==> config.mk <==
export PLATFORM = ihp-sg13g2
export DESIGN_NAME = serial_addsub
export DESIGN_NICKNAME = d
export VERILOG_FILES = /design/src/rtl/serial_addsub.sv
export SDC_FILE = /design/constraint.sdc
export NUM_CORES = 1
export LEC_CHECK = 0
export BUFFER_PORTS_ARGS = -buffer_cell sg13g2_buf_2
export CAP_MARGIN = 20
export CORE_ASPECT_RATIO = 0.75
export CORE_MARGIN = 24
export CORE_UTILIZATION = 30
export CTS_BUF_LIST = sg13g2_buf_8
export CTS_CLUSTER_SIZE = 4
export DETAILED_ROUTE_END_ITERATION = 8
export PLACE_DENSITY = 0.47
export RECOVER_POWER = 25
export SYNTH_ARGS = -nofsm -noshare
export SYNTH_HDL_FRONTEND = slang
export SYNTH_SLANG_ARGS = --single-unit
==> constraint.sdc <==
create_clock -name clk -period 0.8 [get_ports clk]
set_input_delay 0.16 -clock clk [delete_from_list [all_inputs] [get_ports clk]]
set_output_delay 0.16 -clock clk [all_outputs]
set_load 0.005 [all_outputs]
==> src/rtl/serial_addsub.sv <==
// -----------------------------------------------------------------------------
// serial_addsub
//   Bit-serial adder/subtractor: one full-adder cell plus a carry flip-flop
//   computes a WIDTH-bit sum or difference one bit per clock, LSB first,
//   behind a start/done handshake.
//
//   Subtraction is formed as a + ~b + 1: operand B is inverted on load and
//   the carry flip-flop is preset to 1.
//
// Parameters
//   WIDTH   operand/result width in bits (>= 2)
//
// Ports
//   clk     in   rising-edge clock
//   rst_n   in   asynchronous active-low reset
//   start   in   request a new operation (sampled only in IDLE)
//   sub     in   0 = a+b, 1 = a-b (sampled with start)
//   a, b    in   operands (sampled with start)
//   busy    out  high in RUN and DONE
//   done    out  one-cycle pulse when result/cout/ovf become valid
//   result  out  sum or difference modulo 2^WIDTH
//   cout    out  final carry; in subtract mode 1 means no borrow
//   ovf     out  signed overflow flag
//
// Configuration
//   SERIAL_ADDSUB_OVF_EN  when defined, ovf tracks the carry into the MSB and
//                         reports carry-in ^ carry-out of the MSB; when
//                         undefined, ovf is constant 0.
// -----------------------------------------------------------------------------
module serial_addsub #(
    parameter int WIDTH = 8
) (
    input  logic             clk,
    input  logic             rst_n,
    input  logic             start,
    input  logic             sub,
    input  logic [WIDTH-1:0] a,
    input  logic [WIDTH-1:0] b,
    output logic             busy,
    output logic             done,
    output logic [WIDTH-1:0] result,
    output logic             cout,
    output logic             ovf
);

    localparam int             CW   = (WIDTH > 1) ? $clog2(WIDTH) : 1;
    localparam logic [CW-1:0]  LAST = CW'(WIDTH - 1);

    typedef enum logic [1:0] {
        S_IDLE = 2'd0,
        S_RUN  = 2'd1,
        S_DONE = 2'd2
    } state_t;

    state_t           state_r;
    logic [WIDTH-1:0] sa_r;
    logic [WIDTH-1:0] sb_r;
    logic             c_r;
    logic [CW-1:0]    cnt_r;
    logic             sum_s;
    logic             cnext_s;

    // Carry-out of a full adder is the majority of its three inputs.
    function automatic logic maj3(input logic x, input logic y, input logic z);
        return (x & y) | (x & z) | (y & z);
    endfunction

    // Single full-adder cell working on the current LSBs and the carry.
    assign sum_s   = sa_r[0] ^ sb_r[0] ^ c_r;
    assign cnext_s = maj3(sa_r[0], sb_r[0], c_r);

`ifdef SERIAL_ADDSUB_OVF_EN
    logic ovf_r;
    assign ovf = ovf_r;

    // Overflow flag: carry into the MSB xor carry out of the MSB.
    always_ff @(posedge clk or negedge rst_n) begin
        if (!rst_n) begin
            ovf_r <= 1'b0;
        end else if ((state_r == S_RUN) && (cnt_r == LAST)) begin
            ovf_r <= c_r ^ cnext_s;
        end else begin
            ovf_r <= ovf_r;
        end
    end
`else
    assign ovf = 1'b0;
`endif

    // Control FSM, operand shifters, carry, counter and registered outputs.
    always_ff @(posedge clk or negedge rst_n) begin
        if (!rst_n) begin
            state_r <= S_IDLE;
            sa_r    <= '0;
            sb_r    <= '0;
            c_r     <= 1'b0;
            cnt_r   <= '0;
            busy    <= 1'b0;
            done    <= 1'b0;
            result  <= '0;
            cout    <= 1'b0;
        end else begin
            case (state_r)
                S_IDLE: begin
                    done <= 1'b0;
                    if (start) begin
                        sa_r    <= a;
                        sb_r    <= b ^ {WIDTH{sub}};
                        c_r     <= sub;
                        cnt_r   <= '0;
                        busy    <= 1'b1;
                        state_r <= S_RUN;
                    end else begin
                        busy    <= 1'b0;
                    end
                end
                S_RUN: begin
                    result <= {sum_s, result[WIDTH-1:1]};
                    sa_r   <= {1'b0, sa_r[WIDTH-1:1]};
                    sb_r   <= {1'b0, sb_r[WIDTH-1:1]};
                    c_r    <= cnext_s;
                    if (cnt_r == LAST) begin
                        // MSB processed this cycle: publish carry and finish.
                        cout    <= cnext_s;
                        done    <= 1'b1;
                        state_r <= S_DONE;
                    end else begin
                        cnt_r   <= cnt_r + {{(CW-1){1'b0}}, 1'b1};
                    end
                end
                S_DONE: begin
                    done    <= 1'b0;
                    busy    <= 1'b0;
                    state_r <= S_IDLE;
                end
                default: begin
                    done    <= 1'b0;
                    busy    <= 1'b0;
                    state_r <= S_IDLE;
                end
            endcase
        end
    end

endmodule

### After elaboration in Yosys (flattened, before gate mapping)

Index checks and enable logic that the tools add are counted.

| operators by class | value |
|---|---|
| $add $sub $neg | 1 |
| multiply operators | 0 |
| div/mod/pow operators | 0 |
| $lt $le $gt $ge | 0 |
| eq/ne operators | 5 |
| shifts and indexed selects | 0 |
| multiplexer cells | 16 |
| bitwise gates (word level) | 8 |
| reductions and logical operators | 6 |

Operators with widths:

| operator | number |
|---|---|
| 8-bit one-hot mux with 2 select lines | 2 |
| 8-bit two-way mux | 2 |
| 8-bit bitwise XOR | 1 |
| 3-bit two-way mux | 2 |
| 2-bit != test (second input constant) | 3 |
| 3-bit one-hot mux with 2 select lines | 1 |
| 2-bit AND reduction | 3 |
| 1-bit two-way mux | 4 |
| 2-bit two-way mux | 2 |
| 1-bit one-hot mux with 2 select lines | 2 |
| 2-bit one-hot mux with 2 select lines | 1 |
| 3-bit by 1-bit adder with 3-bit output (second input constant) | 1 |
| 1-bit AND | 3 |
| 3-bit == test (second input constant) | 1 |
| 3-bit AND reduction | 1 |
| 2-bit by 1-bit == test with 1-bit output (second input constant) | 1 |
| 2-bit logical NOT | 1 |
| 1-bit bitwise OR | 2 |
| 2-bit nonzero test | 1 |
| 1-bit bitwise XOR | 2 |

| word-level totals | value |
|---|---|
| register bits | 33 |
| bits in latches | 0 |
| RAM bits | 0 |
| memory bits (read-only) | 0 |
| bits of input ports | 20 |
| output and inout bits | 12 |
| memories kept | 0 |

### Longest topological paths before layout

Gate-level depths: netlist of the first run.

| depth | value |
|---|---|
| word-level depth | 4 |
| mapped depth | 6 |
| depth with buffers taken out | 3 |

### Worst setup path after synthesis of the first run

OpenSTA, ideal clock, no wires.

| timing path | value |
|---|---|
| kind | reg2reg |
| from | register state_r[1] |
| to | register result[6] |
| setup time | 122 ps |
| data arrival time | 625 ps |
| data required time | 678 ps |
| path slack | 54 ps |
| cell stages (with the launch flop) | 5 |
| period minus slack after synthesis | 746 ps |
| path through | dfrbpq_1 -> buf_8 -> nand2b_1 -> buf_4 -> mux2_1 |

| between the ends | value |
|---|---|
| longest elaborated chain between the ends | 1 |

RTL lines:

| what | line | source |
|---|---|---|
| start, declared | 55 | `state_t state_r;` |
| start signal, assigned | 93 | `state_r <= S_IDLE;` |
| start signal, assigned | 112 | `state_r <= S_RUN;` |
| start signal, assigned | 126 | `state_r <= S_DONE;` |
| 2-bit by 1-bit == test with 1-bit output | 103 | `case (state_r)` |
| end signal, assigned | 118 | `result <= {sum_s, result[WIDTH-1:1]};` |
| end, declared | 41 | `output logic [WIDTH-1:0] result,` |

Every way passes these cells.
A chain may end at the register's enable or synchronous reset.

### Worst setup path after layout of the first run

| timing path | value |
|---|---|
| from | register state_r[1] |
| to | register sa_r[4] |

| between the ends | value |
|---|---|
| longest elaborated chain between the ends | 3 |
| elaborated cells on any way between the ends | 6 |

RTL lines:

| what | line | source |
|---|---|---|
| 2-bit by 1-bit == test with 1-bit output / 2-bit logical NOT (equally long branches) | 103 |  |
| 2-bit nonzero test (no line) / 2-bit != test (equally long branches) | n/a |  |
| 2-bit AND reduction (no line) | n/a |  |
| end signal, assigned | 119 | `sa_r <= {1'b0, sa_r[WIDTH-1:1]};` |
| end, declared | 56 | `logic [WIDTH-1:0] sa_r;` |

Parallel ways exist; a longest one is shown, timed or not.

==> impl_metrics.env, run 1 <==
export IMPL_outcome="complete, no violations"
export IMPL_start_util_pct=31.2
export IMPL_routedWlPerCell_um=26.2
export IMPL_yosys_top_cells_area="dfrbpq_1 (54%), mux2_1 (4.9%), o21ai_1 (4.3%)"
export IMPL_ys_seq_area_share_pct=54.2
export IMPL_drc_errors=0
export IMPL_drt_iter0_markers=48
export IMPL_clock_tree_buffer_depth=2
export IMPL_reg2reg_slack_ns=0.02
export IMPL_hp_class="input pin to flop"
export IMPL_htreeDepth=3
export IMPL_synth_top_area_cell="dfrbpq_1"
export IMPL_syn_area_um2=2980
export IMPL_cts_tree="built"
export IMPL_placed_cells=207
export IMPL_area_growth_pct=23.6
export IMPL_worst_pin_slew_ns=0.245
export IMPL_fin_crit_ns=0.780
export IMPL_die_h_um=134
export IMPL_drv_slew=0
export IMPL_synth_fp_nets=181
export IMPL_num_tap_cells=0
export IMPL_dpl_worst_slack_ns=-0.0358
export IMPL_power_leakage_uw=0.383
export IMPL_drv_fanout=0
export IMPL_synth_main_ff_cell="dfrbpq_1"
export IMPL_r2r_end="sa_r[4]"
export IMPL_synth_xor_area_share_pct=4.87
export IMPL_critPathTopFamily="buffers and inverters"
export IMPL_die_w_um=163
export IMPL_cp_slowest_cell="dfrbpq_2"
export IMPL_rsz0062_at_grt="true"
export IMPL_cp_cell_sequence="buf_8 -> inv_8 -> o21ai_1 -> buf_4 -> a21o_1"
export IMPL_peakVddDrop_v=0.0205
export IMPL_synthCells=161
export IMPL_vias=1304
export IMPL_portBuffers=30
export IMPL_cts_sinks=33
export IMPL_fin_skew_ns=0.00232
export IMPL_worst_setup_path_start_kind="flop"
export IMPL_setup_viol=0
export IMPL_insertion_delay_ns=0.17
export IMPL_holdPathStages=3
export IMPL_reg2reg_depth=5
export IMPL_synth_seq_cells=33
export IMPL_power_density_nw_per_um2=1950
export IMPL_grt_pass1_vias=1411
export IMPL_numCtsBuffers=9
export IMPL_grt_max_degree=9
export IMPL_netlist_area_leader_share_pct=54.2
export IMPL_grt_pass1_wl_um=9290
export IMPL_final_cell_count_no_fill=225
export IMPL_max_freq_mhz=1280
export IMPL_yosysWarnings=1
export IMPL_io_pins=32
export IMPL_synth_comb_area_leader="compound AO/OA/AOI/OAI gates"
export IMPL_cap_violations=0
export IMPL_grt_util_all_layers_pct=4.00
export IMPL_path_buf_inv=3
export IMPL_layout_drive_gt1_share_pct=25.8
export IMPL_place_gp_congestion=0.491
export IMPL_finalCritPeriodShare_pct=97.5
export IMPL_final_nets=240
export IMPL_finalHoldViolations=0
export IMPL_synth_simple_area_share_pct=11.6
export IMPL_num_fill_cells=630
export IMPL_cp_max_fo=8
export IMPL_clk_pin_slew_worst_paths_ns=0.03
export IMPL_crit_arrival_ns=0.83
export IMPL_crit_type="flop to flop"
export IMPL_design_core_area_um2=9540
export IMPL_drt_total_wl_um=5900
export IMPL_max_slew_margin_pct=90.2
export IMPL_max_stage_delay_ns=0.20
export IMPL_avgSynthCellArea_um2=18.5
export IMPL_dieArea_um2=21900
export IMPL_cts_root_buf="buf_8"
export IMPL_worst_slack_ns=0.0199
export IMPL_rows=22
export IMPL_yosys_mux_area_fraction_pct=4.87
export IMPL_antenna_found_initial=0
export IMPL_min_delay_start="a[7]"
export IMPL_seqCellArea_um2=1620
export IMPL_multi_input_area_um2=1120
export IMPL_end_kind="flop"
export IMPL_vias_per_cell=5.80
export IMPL_dr_pass1_iters=5
export IMPL_required_ns=0.85
export IMPL_grt_overflow=0
export IMPL_mostFrequentLayoutCells="buf_2 (34), dfrbpq_1 (31), inv_1 (19)"
export IMPL_final_common_cell="buf_2"
export IMPL_reg2reg_from="state_r[1]"
export IMPL_synth_cell_types=25
export IMPL_ant_nets=0
export IMPL_synth_compound_area_share_pct=15.8
export IMPL_hpwl_um=4540
export IMPL_hold_path_endpoint="sa_r[7]"
export IMPL_antennaDiodeCount=0
[registers in the layout, indices dropped and copies added (netlist names)]
register / flops
result: 8
sa_r: 8
sb_r: 8
cnt_r: 3
state_r: 2
busy: 1
c_r: 1
cout: 1
done: 1
[kinds of logic after synthesis]
group | Yosys count
XOR/XNOR | 10
AND/OR/NAND/NOR | 38
buffers and inverters | 25
AO/OA/AOI/OAI | 46
flip-flops | 33
multiplexers | 8
other | 1
[area by class of cell]
| cell class | count | area share (%) |
|---|---|---|
| Clock buffer | 9 | 5.76 |
| Clock inverter | 7 | 1.03 |
| Inverter | 13 | 2.27 |
| Multi-Input combinational cell | 102 | 30.5 |
| Sequential cell | 33 | 44.0 |
| Tie cell | 1 | 0.197 |
| Timing Repair Buffer | 60 | 16.3 |
[Yosys cell counts, types with 2 or more instances]
library cell,number
inv_1,12
buf_4,3
buf_2,4
o21ai_1,14
nand2b_1,10
nand3b_1,7
mux2_1,8
a21o_1,9
buf_1,2
a22oi_1,9
xor2_1,8
nor2b_1,2
buf_8,3
a21oi_1,13
xnor2_1,2
nand2_1,14
dfrbpq_1,33
[worst reg2reg max path, stage by stage, from the launching register on]
cell      delay [ns]
dfrbpq_2        0.20
buf_8           0.09
inv_8           0.02
o21ai_1         0.07
buf_4           0.18
a21o_1          0.11
[report_power, final]
group | internal [uW] | total (uW) | switching (uW)
combinational | 1230 | 2210 | 986
sequential | 3310 | 3610 | 301
clock | 851 | 1370 | 514
[metrics by stage]
stage	power (uW)	hold WS [ns]	util [%]	cell area [um^2]	TNS [ns]
2_1_floorplan	5090	0.257	-	2980	0
3_3_place_gp	5690	0.279	35.3	3370	-0.164
3_5_place_dp	5760	0.286	35.3	3370	-0.308
4_1_cts	7220	0.196	38.4	3660	0
5_1_grt	7660	0.219	38.6	3680	-0.237
6_report	7190	0.209	38.6	3680	0
[routing by layer]
metal   wire length (um)  part of all wire [%]  global-route usage (%)
Metal5                 0                     0                       0
Metal2              2910                    49                    9.03
Metal3              2960                    50                    7.16
Metal4                20                  0.34                       0
[how the worst max path moves through the flow]
stage               depth (start not counted)  slack [ns]        end        from
detailed placement                          5       -0.04    sa_r[4]  state_r[1]
finish                                      5        0.02    sa_r[4]  state_r[1]
floorplan                                   4        0.05  result[6]  state_r[1]
global placement                            3       -0.03        c_r  state_r[0]
CTS                                         5       0.001    sa_r[4]  state_r[1]
global route                                3       -0.03    sa_r[4]  state_r[0]
[timing repair]
action                                  4_1_cts  5_1_grt
endpoints found under the setup margin       17       24
gates resized for setup                       3        6
pin swaps                                     2       11
hold buffers                                  0        0
setup buffers                                 2        0
Note: power is estimated with default switching activity, not from simulation.
==> run 2: changes to the inputs <==
--- a/config.mk
+++ b/config.mk
@@ -5,15 +5,17 @@
 export SDC_FILE = /design/constraint.sdc
 export NUM_CORES = 1
 export LEC_CHECK = 0
+export ABC_AREA = 1
 export BUFFER_PORTS_ARGS = -buffer_cell sg13g2_buf_2
 export CAP_MARGIN = 20
+export CELL_PAD_IN_SITES_DETAIL_PLACEMENT = 2
+export CELL_PAD_IN_SITES_GLOBAL_PLACEMENT = 2
 export CORE_ASPECT_RATIO = 0.75
-export CORE_MARGIN = 24
 export CORE_UTILIZATION = 30
 export CTS_BUF_LIST = sg13g2_buf_8
 export CTS_CLUSTER_SIZE = 4
 export DETAILED_ROUTE_END_ITERATION = 8
-export PLACE_DENSITY = 0.47
+export PLACE_DENSITY = 0.68
 export RECOVER_POWER = 25
 export SYNTH_ARGS = -nofsm -noshare
 export SYNTH_HDL_FRONTEND = slang
==> run 2 against run 1 <==
Compared with the run above:
- the run now ends with negative setup slack unresolved
- wire length up 15%
- hold slack worse by 0.048 ns
- clock skew up 0.0015 ns
- register-to-register slack worse by 0.13 ns
- setup slack worse by 0.13 ns
- critical path type unchanged
- largest cell class unchanged
==> impl_metrics.env, run 2 <==
export IMPL_drt_iter0_markers=40
export IMPL_worst_setup_path_start_kind="flop"
export IMPL_rows=22
export IMPL_synth_main_ff_cell="dfrbpq_1"
export IMPL_max_freq_mhz=1100
export IMPL_cts_sinks=33
export IMPL_syn_area_um2=2880
export IMPL_synth_top_area_cell="dfrbpq_1"
export IMPL_yosys_top_cells_area="dfrbpq_1 (56%), nand2_1 (11%), nor2_1 (5.8%)"
export IMPL_holdWs_ns=0.161
export IMPL_design_core_area_um2=9380
export IMPL_io_pins=32
export IMPL_drv_slew=0
export IMPL_die_h_um=120
export IMPL_power_density_nw_per_um2=2010
export IMPL_cts_hold_buf=0
export IMPL_antenna_found_initial=0
export IMPL_reg2reg_slack_ns=-0.11
export IMPL_vias_per_cell=5.45
export IMPL_worst_slack_ns=-0.107
export IMPL_final_area_um2=3870
export IMPL_worst_pin_slew_ns=0.217
export IMPL_crit_arrival_ns=0.94
export IMPL_hpwl_um=4920
export IMPL_r2r_end="result[5]"
export IMPL_numCtsBuffers=9
export IMPL_final_nets=268
export IMPL_fin_skew_ns=0.00387
export IMPL_fin_crit_ns=0.907
export IMPL_finalCritPeriodShare_pct=113
export IMPL_vias=1380
export IMPL_crit_type="flop to flop"
export IMPL_reg2reg_depth=7
export IMPL_dr_pass1_iters=3
export IMPL_grt_pass1_wl_um=10100
export IMPL_layout_drive_gt1_share_pct=33.6
export IMPL_num_tap_cells=0
export IMPL_required_ns=0.84
export IMPL_avgSynthCellArea_um2=15.8
export IMPL_ys_seq_area_share_pct=56.1
export IMPL_peakVddDrop_v=0.0137
export IMPL_end_kind="flop"
export IMPL_die_w_um=148
export IMPL_synth_seq_cells=33
export IMPL_mostFrequentLayoutCells="nand2_1 (38), dfrbpq_1 (33), buf_2 (33)"
export IMPL_grt_overflow=0
export IMPL_hp_class="input pin to flop"
export IMPL_synth_fp_nets=203
export IMPL_drv_fanout=0
export IMPL_area_growth_pct=34.2
export IMPL_startpoint="state_r[1]"
export IMPL_cp_max_fo=5
export IMPL_final_common_cell="nand2_1"
export IMPL_grt_util_all_layers_pct=5.25
export IMPL_synthCells=183
export IMPL_start_util_pct=30.7
export IMPL_portBuffers=30
export IMPL_htreeDepth=3
export IMPL_wl_metal4_um=30
export IMPL_clk_pin_slew_worst_paths_ns=0.03
export IMPL_antennaDiodeCount=0
export IMPL_grt_max_degree=9
export IMPL_cts_root_buf="buf_8"
export IMPL_outcome="finished, violations left"
export IMPL_netlist_area_leader_share_pct=56.1
export IMPL_finish_utilization_pct=41.2
export IMPL_power_leakage_uw=0.365
export IMPL_ant_nets=0
export IMPL_synth_cell_types=18
export IMPL_cts_tree="built"
export IMPL_yosysWarnings=1
export IMPL_rsz0062_at_grt="true"
export IMPL_routedWlPerCell_um=26.8
export IMPL_dieArea_um2=17800
export IMPL_insertion_delay_ns=0.17
export IMPL_grt_pass1_vias=1534
export IMPL_wl_metal3_um=2710
export IMPL_drt_total_wl_um=6780
export IMPL_place_gp_congestion=0.474
export IMPL_reg2reg_from="state_r[1]"
export IMPL_timing_critical_path_to="result[5]"
export IMPL_synthTopCellsByCount="nand2_1 (42), dfrbpq_1 (33), nor2_1 (23)"
export IMPL_cap_violations=0
export IMPL_placed_area_um2=3290
export IMPL_finalHoldViolations=0
export IMPL_tns_ns=-1.17
export IMPL_yosys_cell_count_top_type="nand2_1"
export IMPL_clock_tree_buffer_depth=2
export IMPL_drc_errors=0
export IMPL_violations="negative setup slack"
export IMPL_wl_metal2_um=4040
export IMPL_dpl_worst_slack_ns=-0.0480
export IMPL_reg_largest_list="result (8), sa_r (8), sb_r (8)"
export IMPL_max_slew_margin_pct=91.3
export IMPL_setup_viol=27
run 2: timing repair:
| item | 4_1_cts | 5_1_grt |
|---|---|---|
| hold endpoints to repair | 0 | 0 |
| resized for setup | 17 | 27 |
| setup endpoints to repair | 17 | 30 |
| setup buffers | 3 | 9 |
| pin swaps | 7 | 12 |
run 2: kinds of logic (layout without fill, tap and decap cells):
kind of cell	after synthesis	count (layout)	share of synthesized area, %
AND/OR/NAND/NOR	100	100	27.6
flip-flops	33	33	56.1
buffers and inverters	25	95	6.42
AO/OA/AOI/OAI	14	14	4.53
XOR/XNOR	9	9	4.53
other	1	1	0.252
multiplexers	1	1	0.629
run 2: final cells by class:
class / count / area (um^2)
repair buffers: 62 / 699
clock buffers: 9 / 212
clock inverters: 7 / 38.1
fillers: 634 / 5510
inverters: 17 / 114
multi-input cells: 124 / 1180
tie cells: 1 / 7.26
flip-flops and latches: 33 / 1620
run 2: critical path: stages (launching register included):
cell      delay, ns
dfrbpq_1       0.18
inv_2          0.05
nand2_2        0.12
buf_2          0.12
buf_8          0.08
buf_1          0.07
buf_1          0.07
o21ai_1        0.09
run 2: through the flow:
stage          instances  power [uW]
2_1_floorplan        183        4840
3_3_place_gp         226        5560
3_5_place_dp         226        5730
4_1_cts              244        7260
5_1_grt              253        8260
6_report             253        7770
run 2: per-layer routing:
metal   track usage, %  share of wire, %  vias up
Metal4          0.0530              0.44        0
Metal5               0                 0        -
Metal2            13.4                60      634
Metal3            8.16                40        4
Metal1               -                 -      742
run 2: how the worst min path moves through the flow:
stage | from | to | slack (ns) | depth (start not counted)
after CTS | a[7] | sa_r[7] | 0.16 | 3
after global placement | cnt_r[2] | cnt_r[2] | 0.28 | 2
final | a[7] | sa_r[7] | 0.16 | 3
after detailed placement | cnt_r[2] | cnt_r[2] | 0.28 | 2
after global routing | a[7] | sa_r[7] | 0.17 | 3
after floorplan | rst_n | busy | 0.26 | 0
run 2: power breakdown:
group / switching, uW / internal, uW
sequential: 333 / 3340
clock: 500 / 851
combinational: 1370 / 1370
==> run 3: changes to the inputs <==
--- a/config.mk
+++ b/config.mk
@@ -15,7 +15,7 @@
 export CTS_BUF_LIST = sg13g2_buf_8
 export CTS_CLUSTER_SIZE = 4
 export DETAILED_ROUTE_END_ITERATION = 8
-export PLACE_DENSITY = 0.68
+export PLACE_DENSITY = 0.8
 export RECOVER_POWER = 25
 export SYNTH_ARGS = -nofsm -noshare
 export SYNTH_HDL_FRONTEND = slang
==> run 3 against run 2 <==
Compared with the run above:
- the flow now finishes without violations
- first-iteration DRC count down 7.5%
- sequential share of layout area up 0.68 points
- non-clock buffer count down 7
- total power down 2.8%
- die area unchanged
- combinational power down 6%
- global-route usage down 0.29 points
- via count down 5.1%
- highest routed layer is now Metal3
==> impl_metrics.env, run 3 (same netlist as run 2, synthesis figures left out) <==
export IMPL_cp_slowest_cell="dfrbpq_1"
export IMPL_drt_total_wl_um=6010
export IMPL_drt_iter0_markers=37
export IMPL_required_ns=0.85
export IMPL_grt_max_degree=9
export IMPL_hp_class="input pin to flop"
export IMPL_area_growth_pct=32.0
export IMPL_clock_tree_buffer_depth=2
export IMPL_die_h_um=120
export IMPL_drc_errors=0
export IMPL_die_w_um=148
export IMPL_cts_sinks=33
export IMPL_grt_overflow=0
export IMPL_design_core_area_um2=9380
export IMPL_holdPathStages=3
export IMPL_drv_slew=0
export IMPL_fin_skew_ns=0.00146
export IMPL_peakVddDrop_v=0.0203
export IMPL_reg_largest_list="result (8), sa_r (8), sb_r (8)"
export IMPL_dr_pass1_iters=3
export IMPL_htreeDepth=3
export IMPL_crit_arrival_ns=0.85
export IMPL_numCtsBuffers=9
export IMPL_finalCritPeriodShare_pct=99.9
export IMPL_antennaDiodeCount=0
export IMPL_hold_path_endpoint="sa_r[7]"
export IMPL_routedWlPerCell_um=24.4
export IMPL_worst_setup_path_start_kind="flop"
export IMPL_final_cell_count_no_fill=246
export IMPL_ant_nets=0
export IMPL_grt_pass1_vias=1504
export IMPL_vias_per_cell=5.32
export IMPL_reg2reg_slack_ns=0.0006
export IMPL_max_stage_delay_ns=0.17
export IMPL_min_delay_start="a[7]"
export IMPL_worst_pin_slew_ns=0.209
export IMPL_r2r_end="cout"
export IMPL_grtUsagemetal2_pct=12.5
export IMPL_reg2reg_depth=7
export IMPL_layout_drive_gt1_share_pct=35.8
export IMPL_placed_cells=228
export IMPL_clk_pin_slew_worst_paths_ns=0.03
export IMPL_outcome="complete, no violations"
export IMPL_metal3_usage_pct=7.95
export IMPL_cap_violations=0
export IMPL_num_tap_cells=0
export IMPL_rows=22
export IMPL_globalRoutemetal4Util_pct=0
export IMPL_start_util_pct=30.7
export IMPL_max_freq_mhz=1250
export IMPL_drv_fanout=0
export IMPL_portBuffers=30
export IMPL_io_pins=32
export IMPL_cp_cell_sequence="inv_2 -> nand2_2 -> buf_4 -> buf_8 -> nor2_2 -> nand2_2 -> o21ai_1"
export IMPL_cp_max_fo=4
export IMPL_power_leakage_uw=0.366
export IMPL_hpwl_um=4570
export IMPL_grt_util_all_layers_pct=4.96
export IMPL_final_nets=261
export IMPL_dieArea_um2=17800
export IMPL_insertion_delay_ns=0.17
export IMPL_max_slew_margin_pct=91.7
export IMPL_crit_type="flop to flop"
export IMPL_grt_pass1_wl_um=9500
export IMPL_power_density_nw_per_um2=1980
export IMPL_mostFrequentLayoutCells="nand2_1 (37), buf_2 (35), dfrbpq_1 (33)"
export IMPL_vias=1309
export IMPL_cts_root_buf="buf_8"
export IMPL_fin_crit_ns=0.799
export IMPL_holdWs_ns=0.166
export IMPL_place_gp_congestion=0.471
export IMPL_cts_tree="built"
export IMPL_grt_busiest_layer="Metal2"
export IMPL_rsz0062_at_grt="true"
export IMPL_reg2reg_from="state_r[1]"
export IMPL_antenna_found_initial=0
export IMPL_finalHoldViolations=0
export IMPL_end_kind="flop"
export IMPL_final_common_cell="nand2_1"
export IMPL_setup_viol=0
export IMPL_crit_top_cell="nand2_2"
[run 3: worst max-delay path, delay by kind of cell, from the launching register on]
kind / cells / cell delay (ns)
AND/OR/NAND/NOR: 3 / 0.25
AO/OA/AOI/OAI: 1 / 0.04
buffers and inverters: 3 / 0.22
flip-flops: 1 / 0.17
[run 3: worst max-delay path by stage]
stage,from,end,slack (ns)
4_1_cts,state_r[1],sa_r[4],-0.001
6_report,state_r[1],cout,0.0006
5_1_grt,state_r[1],sb_r[6],-0.05
3_3_place_gp,state_r[1],sa_r[6],-0.02
2_1_floorplan,state_r[0],c_r,0.03
3_5_place_dp,state_r[1],sa_r[6],-0.03
[run 3: power breakdown]
group          switching [uW]  internal (uW)
Sequential                281           3340
Clock                     491            850
Combinational            1260           1320
[run 3: metal layers]
metal / share of wire, % / routed length (um)
Metal2: 57 / 3410
Metal4: 0 / 0
Metal5: 0 / 0
Metal3: 43 / 2600
[run 3: layout make-up]
| type | count | area [um^2] |
|---|---|---|
| tie | 1 | 7.26 |
| sequential | 33 | 1620 |
| fill | 641 | 5570 |
| timing repair buffer | 55 | 635 |
| multi-input combinational | 124 | 1200 |
| clock buffer | 9 | 212 |
| clock inverter | 7 | 38.1 |
| inverter | 17 | 102 |
[run 3: timing repair]
item,in CTS,in global routing
hold buffers,0,0
gates resized for setup,6,38
setup endpoints to repair,22,27
pin swaps,0,3
setup buffers,0,2
[run 3: stage by stage]
stage          setup WS (ns)  util (%)  power (uW)  instance area [um^2]  TNS (ns)
4_1_cts             -0.00115      38.3        7150                  3590  -0.00115
5_1_grt              -0.0546      40.6        8040                  3810    -0.294
3_3_place_gp         -0.0153      35.4        5630                  3320   -0.0182
6_report            0.000611      40.6        7550                  3810         0
3_5_place_dp         -0.0271      35.4        5740                  3320    -0.161
2_1_floorplan         0.0296         -        4840                  2880         0
